===== config.mk =====
export PLATFORM = asap7
export DESIGN_NAME = alu_issue_unit
export DESIGN_NICKNAME = d
export VERILOG_FILES = /design/src/rtl/alu_pkg.sv /design/src/rtl/alu_cmd_fifo.sv /design/src/rtl/alu_issue_unit.sv
export SDC_FILE = /design/constraint.sdc
export NUM_CORES = 1
export LEC_CHECK = 0
export ABC_AREA = 1
export BUFFER_PORTS_ARGS = -buffer_cell BUFx2_ASAP7_75t_R
export CORE_MARGIN = 2.5
export CORE_UTILIZATION = 42
export CORNER = TC
export CTS_CLUSTER_SIZE = 8
export DETAILED_ROUTE_END_ITERATION = 8
export PLACE_DENSITY = 0.75
export SYNTH_ARGS = -nofsm -noshare
export SYNTH_HDL_FRONTEND = slang
export SYNTH_SLANG_ARGS = --single-unit
export TNS_END_PERCENT = 100

===== constraint.sdc =====
# times in ps, capacitances in fF
create_clock -name clk -period 250 [get_ports clk]
set_input_delay 62.5 -clock clk [delete_from_list [all_inputs] [get_ports clk]]
set_output_delay 62.5 -clock clk [all_outputs]
set_load 3 [all_outputs]

===== src/rtl/alu_pkg.sv =====
// -----------------------------------------------------------------------------
// alu_pkg
// Shared definitions for the ALU issue unit:
//   - ALU control codes (must match ALU_16bit's Control decoding)
//   - issue FSM state encoding
//   - command word layout helpers
// The command word pushed into the FIFO is packed as
//   {use_acc, op[2:0], cin, b[WIDTH-1:0], a[WIDTH-1:0]}
// so it is CMD_CTRL_BITS + 2*WIDTH bits wide.
// Optional feature macro used by the unit: ALU_FLAGS_EN.
// -----------------------------------------------------------------------------
package alu_pkg;

    localparam logic [2:0] OP_ADD = 3'b000;
    localparam logic [2:0] OP_SUB = 3'b001;
    localparam logic [2:0] OP_OR  = 3'b010;
    localparam logic [2:0] OP_AND = 3'b011;
    localparam logic [2:0] OP_SHL = 3'b100;
    localparam logic [2:0] OP_SHR = 3'b101;
    localparam logic [2:0] OP_ROL = 3'b110;
    localparam logic [2:0] OP_ROR = 3'b111;

    typedef enum logic [1:0] {
        ST_IDLE = 2'd0,
        ST_EXEC = 2'd1,
        ST_RESP = 2'd2
    } state_t;

    // use_acc (1) + op (3) + cin (1)
    localparam int CMD_CTRL_BITS = 5;

    function automatic int cmd_width(input int width);
        return 2 * width + CMD_CTRL_BITS;
    endfunction

endpackage


===== src/rtl/alu_cmd_fifo.sv =====
// -----------------------------------------------------------------------------
// alu_cmd_fifo
// Synchronous FIFO holding packed ALU command words.
// Read data is the current head (show-ahead), valid whenever empty is low.
// Push is ignored when full, pop is ignored when empty. Pointers wrap modulo
// DEPTH (power of two), occupancy counter is log2(DEPTH)+1 bits.
//
// Ports:
//   clk, rst       clock, synchronous active-high reset
//   push, wdata    write strobe and data
//   pop            remove head
//   rdata          head entry
//   full, empty    occupancy flags
// -----------------------------------------------------------------------------
module alu_cmd_fifo #(
    parameter int DEPTH  = 4,
    parameter int DATA_W = 37
) (
    input  logic              clk,
    input  logic              rst,
    input  logic              push,
    input  logic [DATA_W-1:0] wdata,
    input  logic              pop,
    output logic [DATA_W-1:0] rdata,
    output logic              full,
    output logic              empty
);

    localparam int AW = $clog2(DEPTH);
    localparam logic [AW:0] FULL_CNT = DEPTH[AW:0];

    logic [DATA_W-1:0] mem_q [DEPTH];
    logic [DATA_W-1:0] mem_d [DEPTH];
    logic [AW-1:0]     wr_ptr_q, wr_ptr_d;
    logic [AW-1:0]     rd_ptr_q, rd_ptr_d;
    logic [AW:0]       count_q, count_d;
    logic              push_ok;
    logic              pop_ok;

    assign full    = (count_q == FULL_CNT);
    assign empty   = (count_q == '0);
    assign push_ok = push && !full;
    assign pop_ok  = pop && !empty;
    assign rdata   = mem_q[rd_ptr_q];

    always_comb begin
        mem_d    = mem_q;
        wr_ptr_d = wr_ptr_q;
        rd_ptr_d = rd_ptr_q;
        count_d  = count_q;
        if (push_ok) begin
            mem_d[wr_ptr_q] = wdata;
            wr_ptr_d        = wr_ptr_q + AW'(1);
        end
        if (pop_ok) begin
            rd_ptr_d = rd_ptr_q + AW'(1);
        end
        // Push and pop on the same edge leave occupancy unchanged.
        if (push_ok && !pop_ok) begin
            count_d = count_q + (AW + 1)'(1);
        end else if (!push_ok && pop_ok) begin
            count_d = count_q - (AW + 1)'(1);
        end
    end

    always_ff @(posedge clk) begin
        if (rst) begin
            wr_ptr_q <= '0;
            rd_ptr_q <= '0;
            count_q  <= '0;
        end else begin
            wr_ptr_q <= wr_ptr_d;
            rd_ptr_q <= rd_ptr_d;
            count_q  <= count_d;
        end
    end

    // Storage needs no reset: an entry is only read after it was written.
    always_ff @(posedge clk) begin
        mem_q <= mem_d;
    end

endmodule


===== src/rtl/alu_issue_unit.sv =====
// -----------------------------------------------------------------------------
// alu_issue_unit
// Command stage in front of the combinational 16-bit ALU. Commands are queued
// in a FIFO, issued one at a time on registered alu_* lines, the ALU output is
// captured one cycle later and returned on the response port. An accumulator
// holds the last captured result so a command can take operand A from it.
//
// Handshakes: a transfer happens on a rising edge where valid and ready are both
// high. A source keeps valid and its payload stable until the transfer; ready
// may change freely and does not depend on valid.
//
// Ports:
//   clk, rst                    clock, synchronous active-high reset
//   cmd_valid/cmd_ready         command handshake (ready = FIFO not full)
//   cmd_a, cmd_b, cmd_cin       operands / carry-in
//   cmd_op, cmd_use_acc         ALU control code, take A from accumulator
//   alu_a, alu_b, alu_cin,      registered operands to the ALU, stable from one
//   alu_ctrl                    pop to the next
//   alu_result, alu_cout        combinational ALU outputs
//   rsp_valid/rsp_ready         response handshake
//   rsp_result, rsp_cout        captured ALU outputs
//   busy                        FIFO non-empty or FSM not idle
//   rsp_zero, rsp_neg           (only with ALU_FLAGS_EN) flags of rsp_result
//   dbg_state                   current FSM state, for observation only
//
// Build option: define ALU_FLAGS_EN to add the rsp_zero / rsp_neg outputs.
// -----------------------------------------------------------------------------
module alu_issue_unit
    import alu_pkg::*;
#(
    parameter int DEPTH = 4,
    parameter int WIDTH = 16
) (
    input  logic             clk,
    input  logic             rst,
    input  logic             cmd_valid,
    output logic             cmd_ready,
    input  logic [WIDTH-1:0] cmd_a,
    input  logic [WIDTH-1:0] cmd_b,
    input  logic             cmd_cin,
    input  logic [2:0]       cmd_op,
    input  logic             cmd_use_acc,
    output logic [WIDTH-1:0] alu_a,
    output logic [WIDTH-1:0] alu_b,
    output logic             alu_cin,
    output logic [2:0]       alu_ctrl,
    input  logic [WIDTH-1:0] alu_result,
    input  logic             alu_cout,
    output logic             rsp_valid,
    input  logic             rsp_ready,
    output logic [WIDTH-1:0] rsp_result,
    output logic             rsp_cout,
    output logic             busy,
`ifdef ALU_FLAGS_EN
    output logic             rsp_zero,
    output logic             rsp_neg,
`endif
    output state_t           dbg_state
);

    localparam int CMD_W = cmd_width(WIDTH);

    state_t           state_q, state_d;
    logic [WIDTH-1:0] alu_a_q, alu_a_d;
    logic [WIDTH-1:0] alu_b_q, alu_b_d;
    logic             alu_cin_q, alu_cin_d;
    logic [2:0]       alu_ctrl_q, alu_ctrl_d;
    logic             rsp_valid_q, rsp_valid_d;
    logic [WIDTH-1:0] rsp_result_q, rsp_result_d;
    logic             rsp_cout_q, rsp_cout_d;
    logic [WIDTH-1:0] acc_q, acc_d;
`ifdef ALU_FLAGS_EN
    logic             rsp_zero_q, rsp_zero_d;
    logic             rsp_neg_q, rsp_neg_d;
`endif

    logic [CMD_W-1:0] fifo_wdata;
    logic [CMD_W-1:0] fifo_rdata;
    logic             fifo_full;
    logic             fifo_empty;
    logic             fifo_push;
    logic             fifo_pop;

    logic [WIDTH-1:0] head_a;
    logic [WIDTH-1:0] head_b;
    logic             head_cin;
    logic [2:0]       head_op;
    logic             head_use_acc;

    // cmd_ready depends on occupancy only, so a pop on the same edge never
    // opens a slot at full.
    assign cmd_ready  = !fifo_full;
    assign fifo_push  = cmd_valid && cmd_ready;
    assign fifo_wdata = {cmd_use_acc, cmd_op, cmd_cin, cmd_b, cmd_a};

    assign head_a       = fifo_rdata[WIDTH-1:0];
    assign head_b       = fifo_rdata[2*WIDTH-1:WIDTH];
    assign head_cin     = fifo_rdata[2*WIDTH];
    assign head_op      = fifo_rdata[2*WIDTH+3:2*WIDTH+1];
    assign head_use_acc = fifo_rdata[2*WIDTH+4];

    alu_cmd_fifo #(
        .DEPTH  (DEPTH),
        .DATA_W (CMD_W)
    ) u_fifo (
        .clk   (clk),
        .rst   (rst),
        .push  (fifo_push),
        .wdata (fifo_wdata),
        .pop   (fifo_pop),
        .rdata (fifo_rdata),
        .full  (fifo_full),
        .empty (fifo_empty)
    );

    always_comb begin
        state_d      = state_q;
        alu_a_d      = alu_a_q;
        alu_b_d      = alu_b_q;
        alu_cin_d    = alu_cin_q;
        alu_ctrl_d   = alu_ctrl_q;
        rsp_valid_d  = rsp_valid_q;
        rsp_result_d = rsp_result_q;
        rsp_cout_d   = rsp_cout_q;
        acc_d        = acc_q;
        fifo_pop     = 1'b0;
`ifdef ALU_FLAGS_EN
        rsp_zero_d   = rsp_zero_q;
        rsp_neg_d    = rsp_neg_q;
`endif

        case (state_q)
            ST_IDLE: begin
                if (!fifo_empty) begin
                    fifo_pop = 1'b1;
                    state_d  = ST_EXEC;
                end
            end
            ST_EXEC: begin
                // alu_* were registered at the pop edge, so the ALU output
                // has had a full cycle to settle.
                rsp_result_d = alu_result;
                rsp_cout_d   = alu_cout;
                acc_d        = alu_result;
                rsp_valid_d  = 1'b1;
`ifdef ALU_FLAGS_EN
                rsp_zero_d   = (alu_result == '0);
                rsp_neg_d    = alu_result[WIDTH-1];
`endif
                state_d      = ST_RESP;
            end
            ST_RESP: begin
                if (rsp_ready) begin
                    rsp_valid_d = 1'b0;
                    // Pop straight into EXEC to sustain one result per 2 cycles.
                    if (!fifo_empty) begin
                        fifo_pop = 1'b1;
                        state_d  = ST_EXEC;
                    end else begin
                        state_d  = ST_IDLE;
                    end
                end
            end
            default: begin
                state_d = ST_IDLE;
            end
        endcase

        if (fifo_pop) begin
            // acc_q already holds the previous capture here, which makes
            // back-to-back chaining stall-free.
            alu_a_d    = head_use_acc ? acc_q : head_a;
            alu_b_d    = head_b;
            alu_cin_d  = head_cin;
            alu_ctrl_d = head_op;
        end
    end

    always_ff @(posedge clk) begin
        if (rst) begin
            state_q      <= ST_IDLE;
            alu_a_q      <= '0;
            alu_b_q      <= '0;
            alu_cin_q    <= 1'b0;
            alu_ctrl_q   <= '0;
            rsp_valid_q  <= 1'b0;
            rsp_result_q <= '0;
            rsp_cout_q   <= 1'b0;
            acc_q        <= '0;
`ifdef ALU_FLAGS_EN
            rsp_zero_q   <= 1'b0;
            rsp_neg_q    <= 1'b0;
`endif
        end else begin
            state_q      <= state_d;
            alu_a_q      <= alu_a_d;
            alu_b_q      <= alu_b_d;
            alu_cin_q    <= alu_cin_d;
            alu_ctrl_q   <= alu_ctrl_d;
            rsp_valid_q  <= rsp_valid_d;
            rsp_result_q <= rsp_result_d;
            rsp_cout_q   <= rsp_cout_d;
            acc_q        <= acc_d;
`ifdef ALU_FLAGS_EN
            rsp_zero_q   <= rsp_zero_d;
            rsp_neg_q    <= rsp_neg_d;
`endif
        end
    end

    assign alu_a      = alu_a_q;
    assign alu_b      = alu_b_q;
    assign alu_cin    = alu_cin_q;
    assign alu_ctrl   = alu_ctrl_q;
    assign rsp_valid  = rsp_valid_q;
    assign rsp_result = rsp_result_q;
    assign rsp_cout   = rsp_cout_q;
    assign busy       = !fifo_empty || (state_q != ST_IDLE);
    assign dbg_state  = state_q;
`ifdef ALU_FLAGS_EN
    assign rsp_zero   = rsp_zero_q;
    assign rsp_neg    = rsp_neg_q;
`endif

endmodule


After elaboration in Yosys (flattened, before gate mapping)
Index checks and enable logic that the tools add are counted.
Operators by class
  add/sub/neg operators: 4
  $mul: 0
  divide/modulo/power cells: 0
  order comparisons: 3
  equal/unequal tests: 5
  shift operators: 0
  multiplexer cells: 18
  bitwise logic cells: 2
  reduce and logical (&&, ||, !) cells: 18
Operator list (count)
  $bwmux 148: 1
  $mux 37: 3
  $bmux 37 s2: 1
  $demux 37 s2: 1
  $mux 16: 1
  $ge 3x3->1 const B: 2
  $logic_and 1x1->1: 6
  $mux 3: 2
  $not 2->3: 2
  $pmux 2 s3: 1
  $reduce_bool 2->1: 3
  $add 2x1->2 const B: 2
  $logic_not 1->1: 4
  $mux 1: 4
  $mux 2: 2
  $ne 2x2->1 const B: 2
  $pmux 1 s2: 2
  $reduce_and 2->1: 2
  $add 3x1->3 const B: 1
  $eq 3x3->1 const B: 1
  $logic_not 3->1: 1
  $lt 3x1->1 const B: 1
  $sub 3x1->3 const B: 1
  $eq 2x1->1 const B: 1
  other kinds (3): 3
Word-level totals
  bits in registers: 211
  latch bits: 0
  bits in writable memories: 0
  memory bits (read-only): 0
  memories: 0

Depth between registers and ports, before layout
Gate-level depths: netlist of the first run.
  depth after elaboration: 8
  mapped depth: 9
  mapped depth without buffers: 7

Cells and area by module
Synthesis of the first run repeated with hierarchy kept, for this count alone.
Unflattened totals
  cells, all modules: 1097
  area, all modules: 143.613 µm²
By module, submodules not included
  alu_cmd_fifo: times used 1, cells each 738, area each 99.611 µm², sequential area each 45.198 µm²
  alu_issue_unit: times used 1, cells each 359, area each 44.002 µm², sequential area each 16.330 µm²

Least setup slack after synthesis of the first run
Ideal clock, no wire load.
  path type: reg-to-reg
  from: register u_fifo.count_q[1]
  to: register u_fifo.mem_q[0] in the netlist's numbering
  setup time: 17.5 ps
  data arrival time: 249.6 ps
  required time: 232.5 ps
  path slack: -17.0 ps
  stages on the path, launching flop included: 8
  cell sequence: DFFHQNx1 -> NAND2x2 -> OAI21x1 -> NOR2x2 -> NAND2x2 -> BUFx6f -> BUFx4f -> OA21x2
Between the ends
  longest elaborated chain between the ends: 4
RTL lines
  from (decl): line alu_cmd_fifo.sv:36  | logic [AW:0] count_q, count_d;
  from (signal assigned): line alu_cmd_fifo.sv:74  | count_q <= count_d;
  $eq 3x3->1 (*): line alu_cmd_fifo.sv:40  | assign full = (count_q == FULL_CNT);
  $logic_not 1->1 (*): line alu_cmd_fifo.sv:42, alu_issue_unit.sv:92
  $logic_and 1x1->1: line alu_issue_unit.sv:93  | assign fifo_push = cmd_valid && cmd_ready;
  $logic_and 1x1->1 (*): line alu_cmd_fifo.sv:42  | assign push_ok = push && !full;
  to (signal assigned): line alu_cmd_fifo.sv:80  | mem_q <= mem_d;
  to (decl): line alu_cmd_fifo.sv:32  | logic [DATA_W-1:0] mem_q [DEPTH];
Mark *: on every way between the ends. The rest lies on a longest branch, timed or not.
A chain may end at the register's enable or synchronous reset.

Final worst setup path of the first run
  from: register u_fifo.count_q[1]
  to: register u_fifo.mem_q[142] in the netlist's numbering
The elaborated chain is that of the path after synthesis.

==> results.sh, run 1 <==
export IMPL_io_pins=116
export IMPL_tns_ps=-9806
export IMPL_holdCritPathClass="input pin to flip-flop"
export IMPL_gr_total_overflow=0
export IMPL_rrSetupSlack_ps=-65
export IMPL_stdcell_count=1510
export IMPL_grt_pass1_wl_mm=5.05
export IMPL_syn_area_per_cell_um2=0.131
export IMPL_power_mw=6.16
export IMPL_worstReg2RegStart="u_fifo.count_q[1]"
export IMPL_layout_common_cells="DFFHQNx1 (209), AO21x1 (170), OA21x2 (156)"
export IMPL_core_rowCount=66
export IMPL_placed_cells=1262
export IMPL_hold_ws_ps=4.27
export IMPL_end_kind="flip-flop"
export IMPL_crit_path_top_delay_cell="DFFHQNx2"
export IMPL_fin_ws_ps=-64.9
export IMPL_rr_worst_depth=11
export IMPL_cp_max_fo=8
export IMPL_seq_area_frac_synth=0.449
export IMPL_wl_m2_mm=1.39
export IMPL_p_leak_nw=191
export IMPL_rsz0062_at_grt="yes"
export IMPL_routed_wl_mm=3.65
export IMPL_yosys_warnings=1
export IMPL_yosysUniqueCellTypes=23
export IMPL_crit_type="flip-flop to flip-flop"
export IMPL_route_m3_wl_mm=1.73
export IMPL_hold_depth=3
export IMPL_netlist_area_um2=137
export IMPL_cts_tree="built"
export IMPL_areaGrowthSynthToFinish_pct=34.4
export IMPL_numPortBuffers=115
export IMPL_violations="setup timing"
export IMPL_pre_cts_ws_ps=-2.87
export IMPL_use_m2=0.178
export IMPL_critical_path_depth=11
export IMPL_status="complete, but fails checks"
export IMPL_place_area_um2=148
export IMPL_clk_pin_slew_ps=15
export IMPL_grt_util_m3=0.137
export IMPL_ant_nets=0
export IMPL_gr_usage_m4=0.0146
export IMPL_tightestPinTransition_ps=94.9
export IMPL_cts_root_buf="BUFx4"
export IMPL_max_freq_mhz=3180
export IMPL_dieWidth_um=23.1
export IMPL_synth_cells=1047
export IMPL_stdcell_area_um2=184
export IMPL_dieHeight_um=23.1
export IMPL_cp_top_family="buffers and inverters"
export IMPL_grt_total_usage=0.0720
export IMPL_startpoint_type="flip-flop"
export IMPL_firstDrtPassIters=4
export IMPL_num_nets_final=1412
export IMPL_nFillCells=1411
export IMPL_top_usage_layer="M2"
export IMPL_htreeDepth=1
export IMPL_wl_per_cell_um=2.42
export IMPL_setup_viol=225
export IMPL_grt_pass1_vias=9213
export IMPL_grt_max_degree=49
export IMPL_slew_headroom=0.704
export IMPL_vias=10700
export IMPL_clk_latency_ps=100
export IMPL_slew_violations=0
export IMPL_crit_required_ps=342
export IMPL_irDropWorstVdd_mv=9.74
export IMPL_vias_per_cell=7.09
export IMPL_power_density_mw_per_mm2=33400
export IMPL_start_util=0.428
export IMPL_post_route_drc_count=0
export IMPL_cap_viol_max_count=0
export IMPL_die_area_um2=532
export IMPL_drive_above_1_share=0.509
export IMPL_final_common_cell="DFFHQNx1"
export IMPL_crit_chain="BUFx6f > AND2x4 > BUFx3 > BUFx6f > BUFx6f > AOI21x1 > AND3x4 > BUFx12f > BUFx12f > NOR2x2 > AO21x1"
export IMPL_place_congestion=0.535
export IMPL_numClockSinks=211
export IMPL_clock_skew_ps=6.88
export IMPL_period_minus_slack_ps=315
export IMPL_placeableCoreArea_um2=320
export IMPL_fin_crit_sh=1.26
export IMPL_cp_common_cell="BUFx6f"
export IMPL_path_buf_inv=6
export IMPL_hpwlAfterDp_mm=1.96
export IMPL_cts_buffers=30
export IMPL_diodes=0
export IMPL_clockBufferDepth=3
export IMPL_finalHoldViolCount=0
export IMPL_ys_ff_latch=211
export IMPL_syn_nets=1105
export IMPL_final_core_util=0.575
export IMPL_arrival_ps=407
export IMPL_max_stage_delay_ps=65
export IMPL_hold_path_end="u_fifo.mem_q[56]"
export IMPL_hp_start="cmd_b[3]"
export IMPL_route_m4_wl_um=394
export IMPL_worstReg2RegEnd="u_fifo.mem_q[142]"
export IMPL_drt_iter0_markers=192
[worst min-delay path, cell delays in order]
cell and delay (ps):
BUFx2 15, BUFx2 20, AO21x1 20
[where the power goes]
| part | leakage [nW] | internal, mW | switching, mW |
|---|---|---|---|
| sequential | 48.0 | 1.82 | 0.357 |
| combinational | 134 | 1.71 | 1.38 |
| clock | 9.40 | 0.530 | 0.366 |
| total | 191 | 4.06 | 2.10 |
[layer usage]
layer | share of wire | vias to the layer above
M7 | 0 | -
M6 | 0 | 0
M5 | 0.037 | 0
M4 | 0.11 | 109
M3 | 0.47 | 689
M2 | 0.38 | 5844
M1 | - | 4057
[synth_stat cells]
cell type  count  area (um2)
NAND2x1      133        11.6
BUFx12f        8        2.10
XOR2x2         1       0.160
BUFx4f         6       0.700
OR3x1         10       0.875
OA21x2       156        15.9
BUFx2         49        3.57
NAND2x2        3       0.437
DFFHQNx1     211        61.5
OA211x2       19        2.22
AOI21x1       36        4.20
NAND3x1        3       0.481
BUFx3          8       0.700
OAI21x1        3       0.350
AO21x1       170        14.9
AND2x4         1       0.146
OR2x2         15        1.31
INVx1         73        3.19
BUFx6f         5       0.729
AND2x2         8       0.700
NOR2x1       115        10.1
NOR2x2         1       0.146
AND3x1        13        1.14
[kinds of logic after synthesis]
logic type / after synthesis / share of synthesized area
xor+xnor: 1 / 0.00117
simple gates: 302 / 0.196
buf+inv: 149 / 0.0801
compound gates: 384 / 0.274
flops: 211 / 0.449
[worst max path at each step]
stage                           start                end  slack, ps
CTS                 u_fifo.count_q[1]          cmd_ready        -67
global route        u_fifo.count_q[1]          cmd_ready        -75
floorplan           u_fifo.count_q[1]   u_fifo.mem_q[17]        -12
global placement    u_fifo.count_q[0]   u_fifo.mem_q[99]          3
finish              u_fifo.count_q[1]  u_fifo.mem_q[142]        -65
detailed placement  u_fifo.count_q[0]   u_fifo.mem_q[90]         -3
[repair_timing]
item                                    in CTS  in global routing
gates cloned                                18                 18
resized for setup                          152                118
hold endpoints to repair                   159                  4
pin swaps                                   43                 15
endpoints found under the setup margin     110                249
hold buffers                                54                  3
setup buffers                               63                 42
[registers in the layout, indices dropped and copies added, names as in the netlist]
| signal | flops |
|---|---|
| alu_ctrl | 3 |
| acc_q | 16 |
| u_fifo.mem_q | 148 |
| u_fifo.count_q | 3 |
| rsp_valid | 1 |
| u_fifo.rd_ptr_q | 2 |
| rsp_cout | 1 |
| alu_a | 16 |
| dbg_state | 2 |
| alu_cin | 1 |
| alu_b | 16 |
| u_fifo.wr_ptr_q | 2 |
[area by class of cell]
class / instances / area, um2 / area share
Multi-Input combinational cell: 687 / 69.3 / 0.376
Sequential cell: 211 / 61.6 / 0.334
Timing Repair Buffer: 351 / 38.9 / 0.211
Clock buffer: 56 / 7.39 / 0.0401
Tap cell: 132 / 3.85 / 0.0209
Inverter: 73 / 3.38 / 0.0184
No activity file was read; power rests on OpenSTA's default activity.
==> run 2, diff against run 1 <==
--- a/config.mk
+++ b/config.mk
@@ -8,11 +8,11 @@
 export ABC_AREA = 1
 export BUFFER_PORTS_ARGS = -buffer_cell BUFx2_ASAP7_75t_R
 export CORE_MARGIN = 2.5
-export CORE_UTILIZATION = 42
+export CORE_UTILIZATION = 45
 export CORNER = TC
 export CTS_CLUSTER_SIZE = 8
 export DETAILED_ROUTE_END_ITERATION = 8
-export PLACE_DENSITY = 0.75
+export PLACE_DENSITY = 0.77
 export SYNTH_ARGS = -nofsm -noshare
 export SYNTH_HDL_FRONTEND = slang
 export SYNTH_SLANG_ARGS = --single-unit
==> constraint.sdc (replaced) <==
# times in ps, capacitances in fF
create_clock -name clk -period 390 [get_ports clk]
set_input_delay 97.5 -clock clk [delete_from_list [all_inputs] [get_ports clk]]
set_output_delay 97.5 -clock clk [all_outputs]
set_load 3 [all_outputs]
==> run 2 against run 1 <==
Net effect:
- the run now ends clean
- clock skew rose by 1.5 ps
- critical path depth decreased by 8
- sequential share of layout area increased by 7.4 points
- non-clock buffer count is 218 lower
- die area is 5.2% lower
- critical endpoint is now busy
- largest cell class unchanged
==> results.sh, run 2 (synthesis gave the netlist of run 1 again) <==
export IMPL_cp_max_fo=6
export IMPL_gr_total_overflow=0
export IMPL_crit_type="flip-flop to output port"
export IMPL_startpoint="u_fifo.count_q[0]"
export IMPL_multi_input_area_um2=64.6
export IMPL_finalHoldViolCount=0
export IMPL_final_core_util=0.510
export IMPL_post_route_drc_count=0
export IMPL_slew_violations=0
export IMPL_worstReg2RegEnd="alu_b[6]"
export IMPL_stdcell_count=1286
export IMPL_grt_pass1_vias=8007
export IMPL_num_nets_final=1194
export IMPL_holdCritPathClass="input pin to flip-flop"
export IMPL_grt_pass1_wl_mm=4.27
export IMPL_tns_ps=0
export IMPL_start_util=0.464
export IMPL_period_minus_slack_ps=359
export IMPL_hold_depth=2
export IMPL_fin_crit_sh=0.920
export IMPL_end_kind="output port"
export IMPL_areaGrowthSynthToFinish_pct=9.98
export IMPL_ctsHoldBuffers=0
export IMPL_cts_root_buf="BUFx4"
export IMPL_clk_latency_ps=100
export IMPL_io_pins=116
export IMPL_hpwlAfterDp_mm=1.82
export IMPL_postCtsResizedCells=0
export IMPL_nFillCells=1466
export IMPL_power_density_mw_per_mm2=22600
export IMPL_endpoint="busy"
export IMPL_grt_max_degree=76
export IMPL_cap_viol_max_count=0
export IMPL_final_common_cell="DFFHQNx1"
export IMPL_place_area_um2=143
export IMPL_power_mw=3.41
export IMPL_layout_common_cells="DFFHQNx1 (209), AO21x1 (170), OA21x2 (156)"
export IMPL_startpoint_type="flip-flop"
export IMPL_crit_required_ps=293
export IMPL_ant_nets=0
export IMPL_numPortBuffers=115
export IMPL_place_congestion=0.536
export IMPL_seqCellArea_um2=61.6
export IMPL_wl_per_cell_um=2.12
export IMPL_largest_reg_flops=148
export IMPL_rrSetupSlack_ps=58
export IMPL_numClockSinks=211
export IMPL_worstReg2RegStart="u_fifo.rd_ptr_q[1]"
export IMPL_fin_ws_ps=31.2
export IMPL_rr_worst_depth=6
export IMPL_cts_buffers=30
export IMPL_clk_pin_slew_ps=15
export IMPL_pre_cts_ws_ps=60.4
export IMPL_diodes=0
export IMPL_dieWidth_um=22.5
export IMPL_cts_setup_buffers=0
export IMPL_hold_ws_ps=23.2
export IMPL_vias=8914
export IMPL_drive_above_1_share=0.342
export IMPL_grt_total_usage=0.0635
export IMPL_dieHeight_um=22.5
export IMPL_status="finished clean"
export IMPL_tightestPinTransition_ps=160
export IMPL_max_freq_mhz=2790
export IMPL_stdcell_area_um2=151
export IMPL_rsz0062_at_grt="no"
export IMPL_vias_per_cell=6.93
export IMPL_htreeDepth=1
export IMPL_placed_cells=1230
export IMPL_placeableCoreArea_um2=296
export IMPL_top_register="u_fifo.mem_q"
export IMPL_arrival_ps=261
export IMPL_core_rowCount=63
export IMPL_clock_skew_ps=8.38
export IMPL_firstDrtPassIters=4
export IMPL_routed_wl_mm=2.73
export IMPL_cts_tree="built"
export IMPL_drt_iter0_markers=154
export IMPL_irDropWorstVdd_mv=7.16
export IMPL_setup_viol=0
export IMPL_slew_headroom=0.500
export IMPL_die_area_um2=504
export IMPL_p_leak_nw=129
export IMPL_clockBufferDepth=3
## run 2: final cells by class
class,count,share of cell area
flip-flops and latches,211,0.408
inverters,73,0.0214
well taps,126,0.0244
multi-input cells,687,0.429
repair buffers,133,0.0687
clock buffers,56,0.0490
## run 2: critical path, cell delays in order (launching register included)
cell,delay [ps]
DFFHQNx1,82
NAND3x1,24
OR3x1,31
BUFx2,24
## run 2: where the power goes
part	switching [mW]	leakage, nW	internal (mW)
sequential	0.205	48.0	1.17
combinational	0.728	71.2	0.742
clock	0.227	9.40	0.339
total	1.16	129	2.25
## run 2: worst min-delay path by stage
| stage | startpoint | to |
|---|---|---|
| CTS | cmd_a[2] | u_fifo.mem_q[113] |
| finish | cmd_a[2] | u_fifo.mem_q[113] |
| detailed placement | u_fifo.mem_q[25] | u_fifo.mem_q[25] |
| global placement | u_fifo.mem_q[16] | u_fifo.mem_q[16] |
| global route | cmd_a[5] | u_fifo.mem_q[42] |
| floorplan | u_fifo.mem_q[16] | u_fifo.mem_q[16] |
## run 2: routing by layer
metal	track usage	vias to the layer above	routed length, um
M1	-	3621	-
M2	0.157	4789	1200
M6	0	0	0
M7	0	-	0
M4	0.0262	95	288
M3	0.107	407	1110
M5	0.0225	2	134
==> run 3, diff against run 2 <==
--- a/config.mk
+++ b/config.mk
@@ -8,11 +8,11 @@
 export ABC_AREA = 1
 export BUFFER_PORTS_ARGS = -buffer_cell BUFx2_ASAP7_75t_R
 export CORE_MARGIN = 2.5
-export CORE_UTILIZATION = 45
+export CORE_UTILIZATION = 40
 export CORNER = TC
 export CTS_CLUSTER_SIZE = 8
 export DETAILED_ROUTE_END_ITERATION = 8
-export PLACE_DENSITY = 0.77
+export PLACE_DENSITY = 0.71
 export SYNTH_ARGS = -nofsm -noshare
 export SYNTH_HDL_FRONTEND = slang
 export SYNTH_SLANG_ARGS = --single-unit
==> constraint.sdc (replaced) <==
# times in ps, capacitances in fF
create_clock -name clk -period 460 [get_ports clk]
set_input_delay 115 -clock clk [delete_from_list [all_inputs] [get_ports clk]]
set_output_delay 115 -clock clk [all_outputs]
set_load 3 [all_outputs]
==> run 3 against run 2 <==
Net effect:
- clock skew shrank 1.4 ps
- final cell count shrank 0.39%
- via count shrank 1.0%
- combinational power shrank 16%
- critical path type unchanged
- critical endpoint unchanged
- sequential share of layout area grew 0.26 points
- first-iteration DRC count shrank 1.9%
- hold slack gained 17 ps
- design area shrank 0.64%
- die area grew 9.7%
- core utilization shrank 6.1 points
==> results.sh, run 3 (synthesis gave the netlist of run 1 again) <==
export IMPL_end_kind="output port"
export IMPL_rsz0062_at_grt="no"
export IMPL_tns_ps=0
export IMPL_seqCellArea_um2=61.6
export IMPL_crit_required_ps=345
export IMPL_crit_type="flip-flop to output port"
export IMPL_layout_common_cells="DFFHQNx1 (209), AO21x1 (170), OA21x2 (156)"
export IMPL_worstReg2RegStart="u_fifo.count_q[0]"
export IMPL_status="finished clean"
export IMPL_clock_skew_ps=7.02
export IMPL_areaGrowthSynthToFinish_pct=9.28
export IMPL_startpoint_type="flip-flop"
export IMPL_place_area_um2=144
export IMPL_max_freq_mhz=2650
export IMPL_cp_top_family="flip-flops"
export IMPL_power_density_mw_per_mm2=19000
export IMPL_cts_tree="built"
export IMPL_placed_cells=1238
export IMPL_routed_wl_mm=2.80
export IMPL_postCtsResizedCells=0
export IMPL_htreeDepth=1
export IMPL_multi_input_area_um2=64.6
export IMPL_numClockSinks=211
export IMPL_cap_viol_max_count=0
export IMPL_grt_pass1_wl_mm=4.32
export IMPL_io_pins=116
export IMPL_clk_pin_slew_ps=15
export IMPL_worstReg2RegEnd="alu_b[9]"
export IMPL_start_util=0.411
export IMPL_vias_per_cell=6.89
export IMPL_drive_above_1_share=0.335
export IMPL_place_congestion=0.537
export IMPL_cts_setup_buffers=0
export IMPL_p_leak_nw=127
export IMPL_irDropWorstVdd_mv=5.19
export IMPL_startpoint="u_fifo.count_q[0]"
export IMPL_hpwlAfterDp_mm=1.88
export IMPL_path_buf_inv=1
export IMPL_dieHeight_um=23.5
export IMPL_rrSetupSlack_ps=119
export IMPL_placeableCoreArea_um2=334
export IMPL_grt_pass1_vias=7984
export IMPL_fin_crit_sh=0.820
export IMPL_slew_headroom=0.474
export IMPL_wl_per_cell_um=2.18
export IMPL_setup_viol=0
export IMPL_critical_path_depth=3
export IMPL_num_nets_final=1194
export IMPL_grt_max_degree=75
export IMPL_ctsHoldBuffers=0
export IMPL_cp_max_fo=6
export IMPL_firstDrtPassIters=4
export IMPL_stdcell_area_um2=150
export IMPL_diodes=0
export IMPL_final_common_cell="DFFHQNx1"
export IMPL_finalHoldViolCount=0
export IMPL_post_route_drc_count=0
export IMPL_drt_iter0_markers=151
export IMPL_slew_violations=0
export IMPL_tightestPinTransition_ps=168
export IMPL_cts_buffers=30
export IMPL_max_stage_delay_ps=83
export IMPL_cts_root_buf="BUFx4"
export IMPL_ant_nets=0
export IMPL_period_minus_slack_ps=377
export IMPL_die_area_um2=553
export IMPL_endpoint="busy"
export IMPL_holdCritPathClass="input pin to flip-flop"
export IMPL_largest_reg_flops=148
export IMPL_numPortBuffers=115
export IMPL_top_register="u_fifo.mem_q"
export IMPL_nFillCells=1668
export IMPL_arrival_ps=262
export IMPL_crit_path_top_delay_cell="DFFHQNx1"
export IMPL_clockBufferDepth=3
export IMPL_rr_worst_depth=6
export IMPL_stdcell_count=1281
export IMPL_gr_total_overflow=0
export IMPL_vias=8822
export IMPL_clk_latency_ps=100
export IMPL_core_rowCount=67
export IMPL_dieWidth_um=23.5
export IMPL_crit_chain="NAND3x1 > OR3x1 > BUFx2"
export IMPL_grt_total_usage=0.0591
[run 3: cell count changes in the layout (fill, tap and decap cells not counted), sizes merged]
cell	delta
BUF	-13
[run 3: worst min path at each step]
stage | startpoint | to | cells past startpoint
final | cmd_b[3] | u_fifo.mem_q[56] | 2
after global placement | u_fifo.mem_q[109] | u_fifo.mem_q[109] | 2
after global routing | cmd_a[10] | u_fifo.mem_q[47] | 2
after floorplan | u_fifo.mem_q[16] | u_fifo.mem_q[16] | 2
after CTS | cmd_b[7] | u_fifo.mem_q[60] | 2
after detailed placement | u_fifo.mem_q[110] | u_fifo.mem_q[110] | 2
[run 3: worst register-to-register path, stage by stage (launching register included)]
cell	delay [ps]
DFFHQNx1	80
NAND2x2	29
NOR2x1	15
NOR2x1	72
NAND2x1	72
OA21x2	44
AOI21x1	12
[run 3: report_power, final]
part	internal, mW	switching, mW
clock	0.250	0.186
sequential	0.990	0.173
combinational	0.628	0.616
total	1.87	0.976
[run 3: through the flow]
step	setup WS [ps]	utilization	hold WS [ps]	power, mW
2_1_floorplan	152	-	62.6	2.27
3_3_place_gp	91.4	0.430	64.5	2.42
3_5_place_dp	88.1	0.430	64.1	2.43
4_1_cts	78.7	0.449	36.6	2.86
5_1_grt	69.8	0.449	34.1	2.95
6_report	82.6	0.449	40.3	2.84
[run 3: layer usage]
| layer | track usage | wire length [um] | share of wire | vias up |
|---|---|---|---|---|
| M7 | 0 | 0 | 0 | - |
| M6 | 0 | 0 | 0 | 0 |
| M5 | 0.0210 | 141 | 0.050 | 2 |
| M4 | 0.0236 | 295 | 0.11 | 89 |
| M3 | 0.0988 | 1110 | 0.40 | 381 |
| M2 | 0.148 | 1250 | 0.45 | 4742 |
| M1 | - | - | - | 3608 |
[run 3: area by class of cell]
class	count	share of cell area
inverter	73	0.0215
timing repair buffer	133	0.0688
clock buffer	43	0.0417
multi-input combinational	687	0.431
tap	134	0.0261
sequential	211	0.411
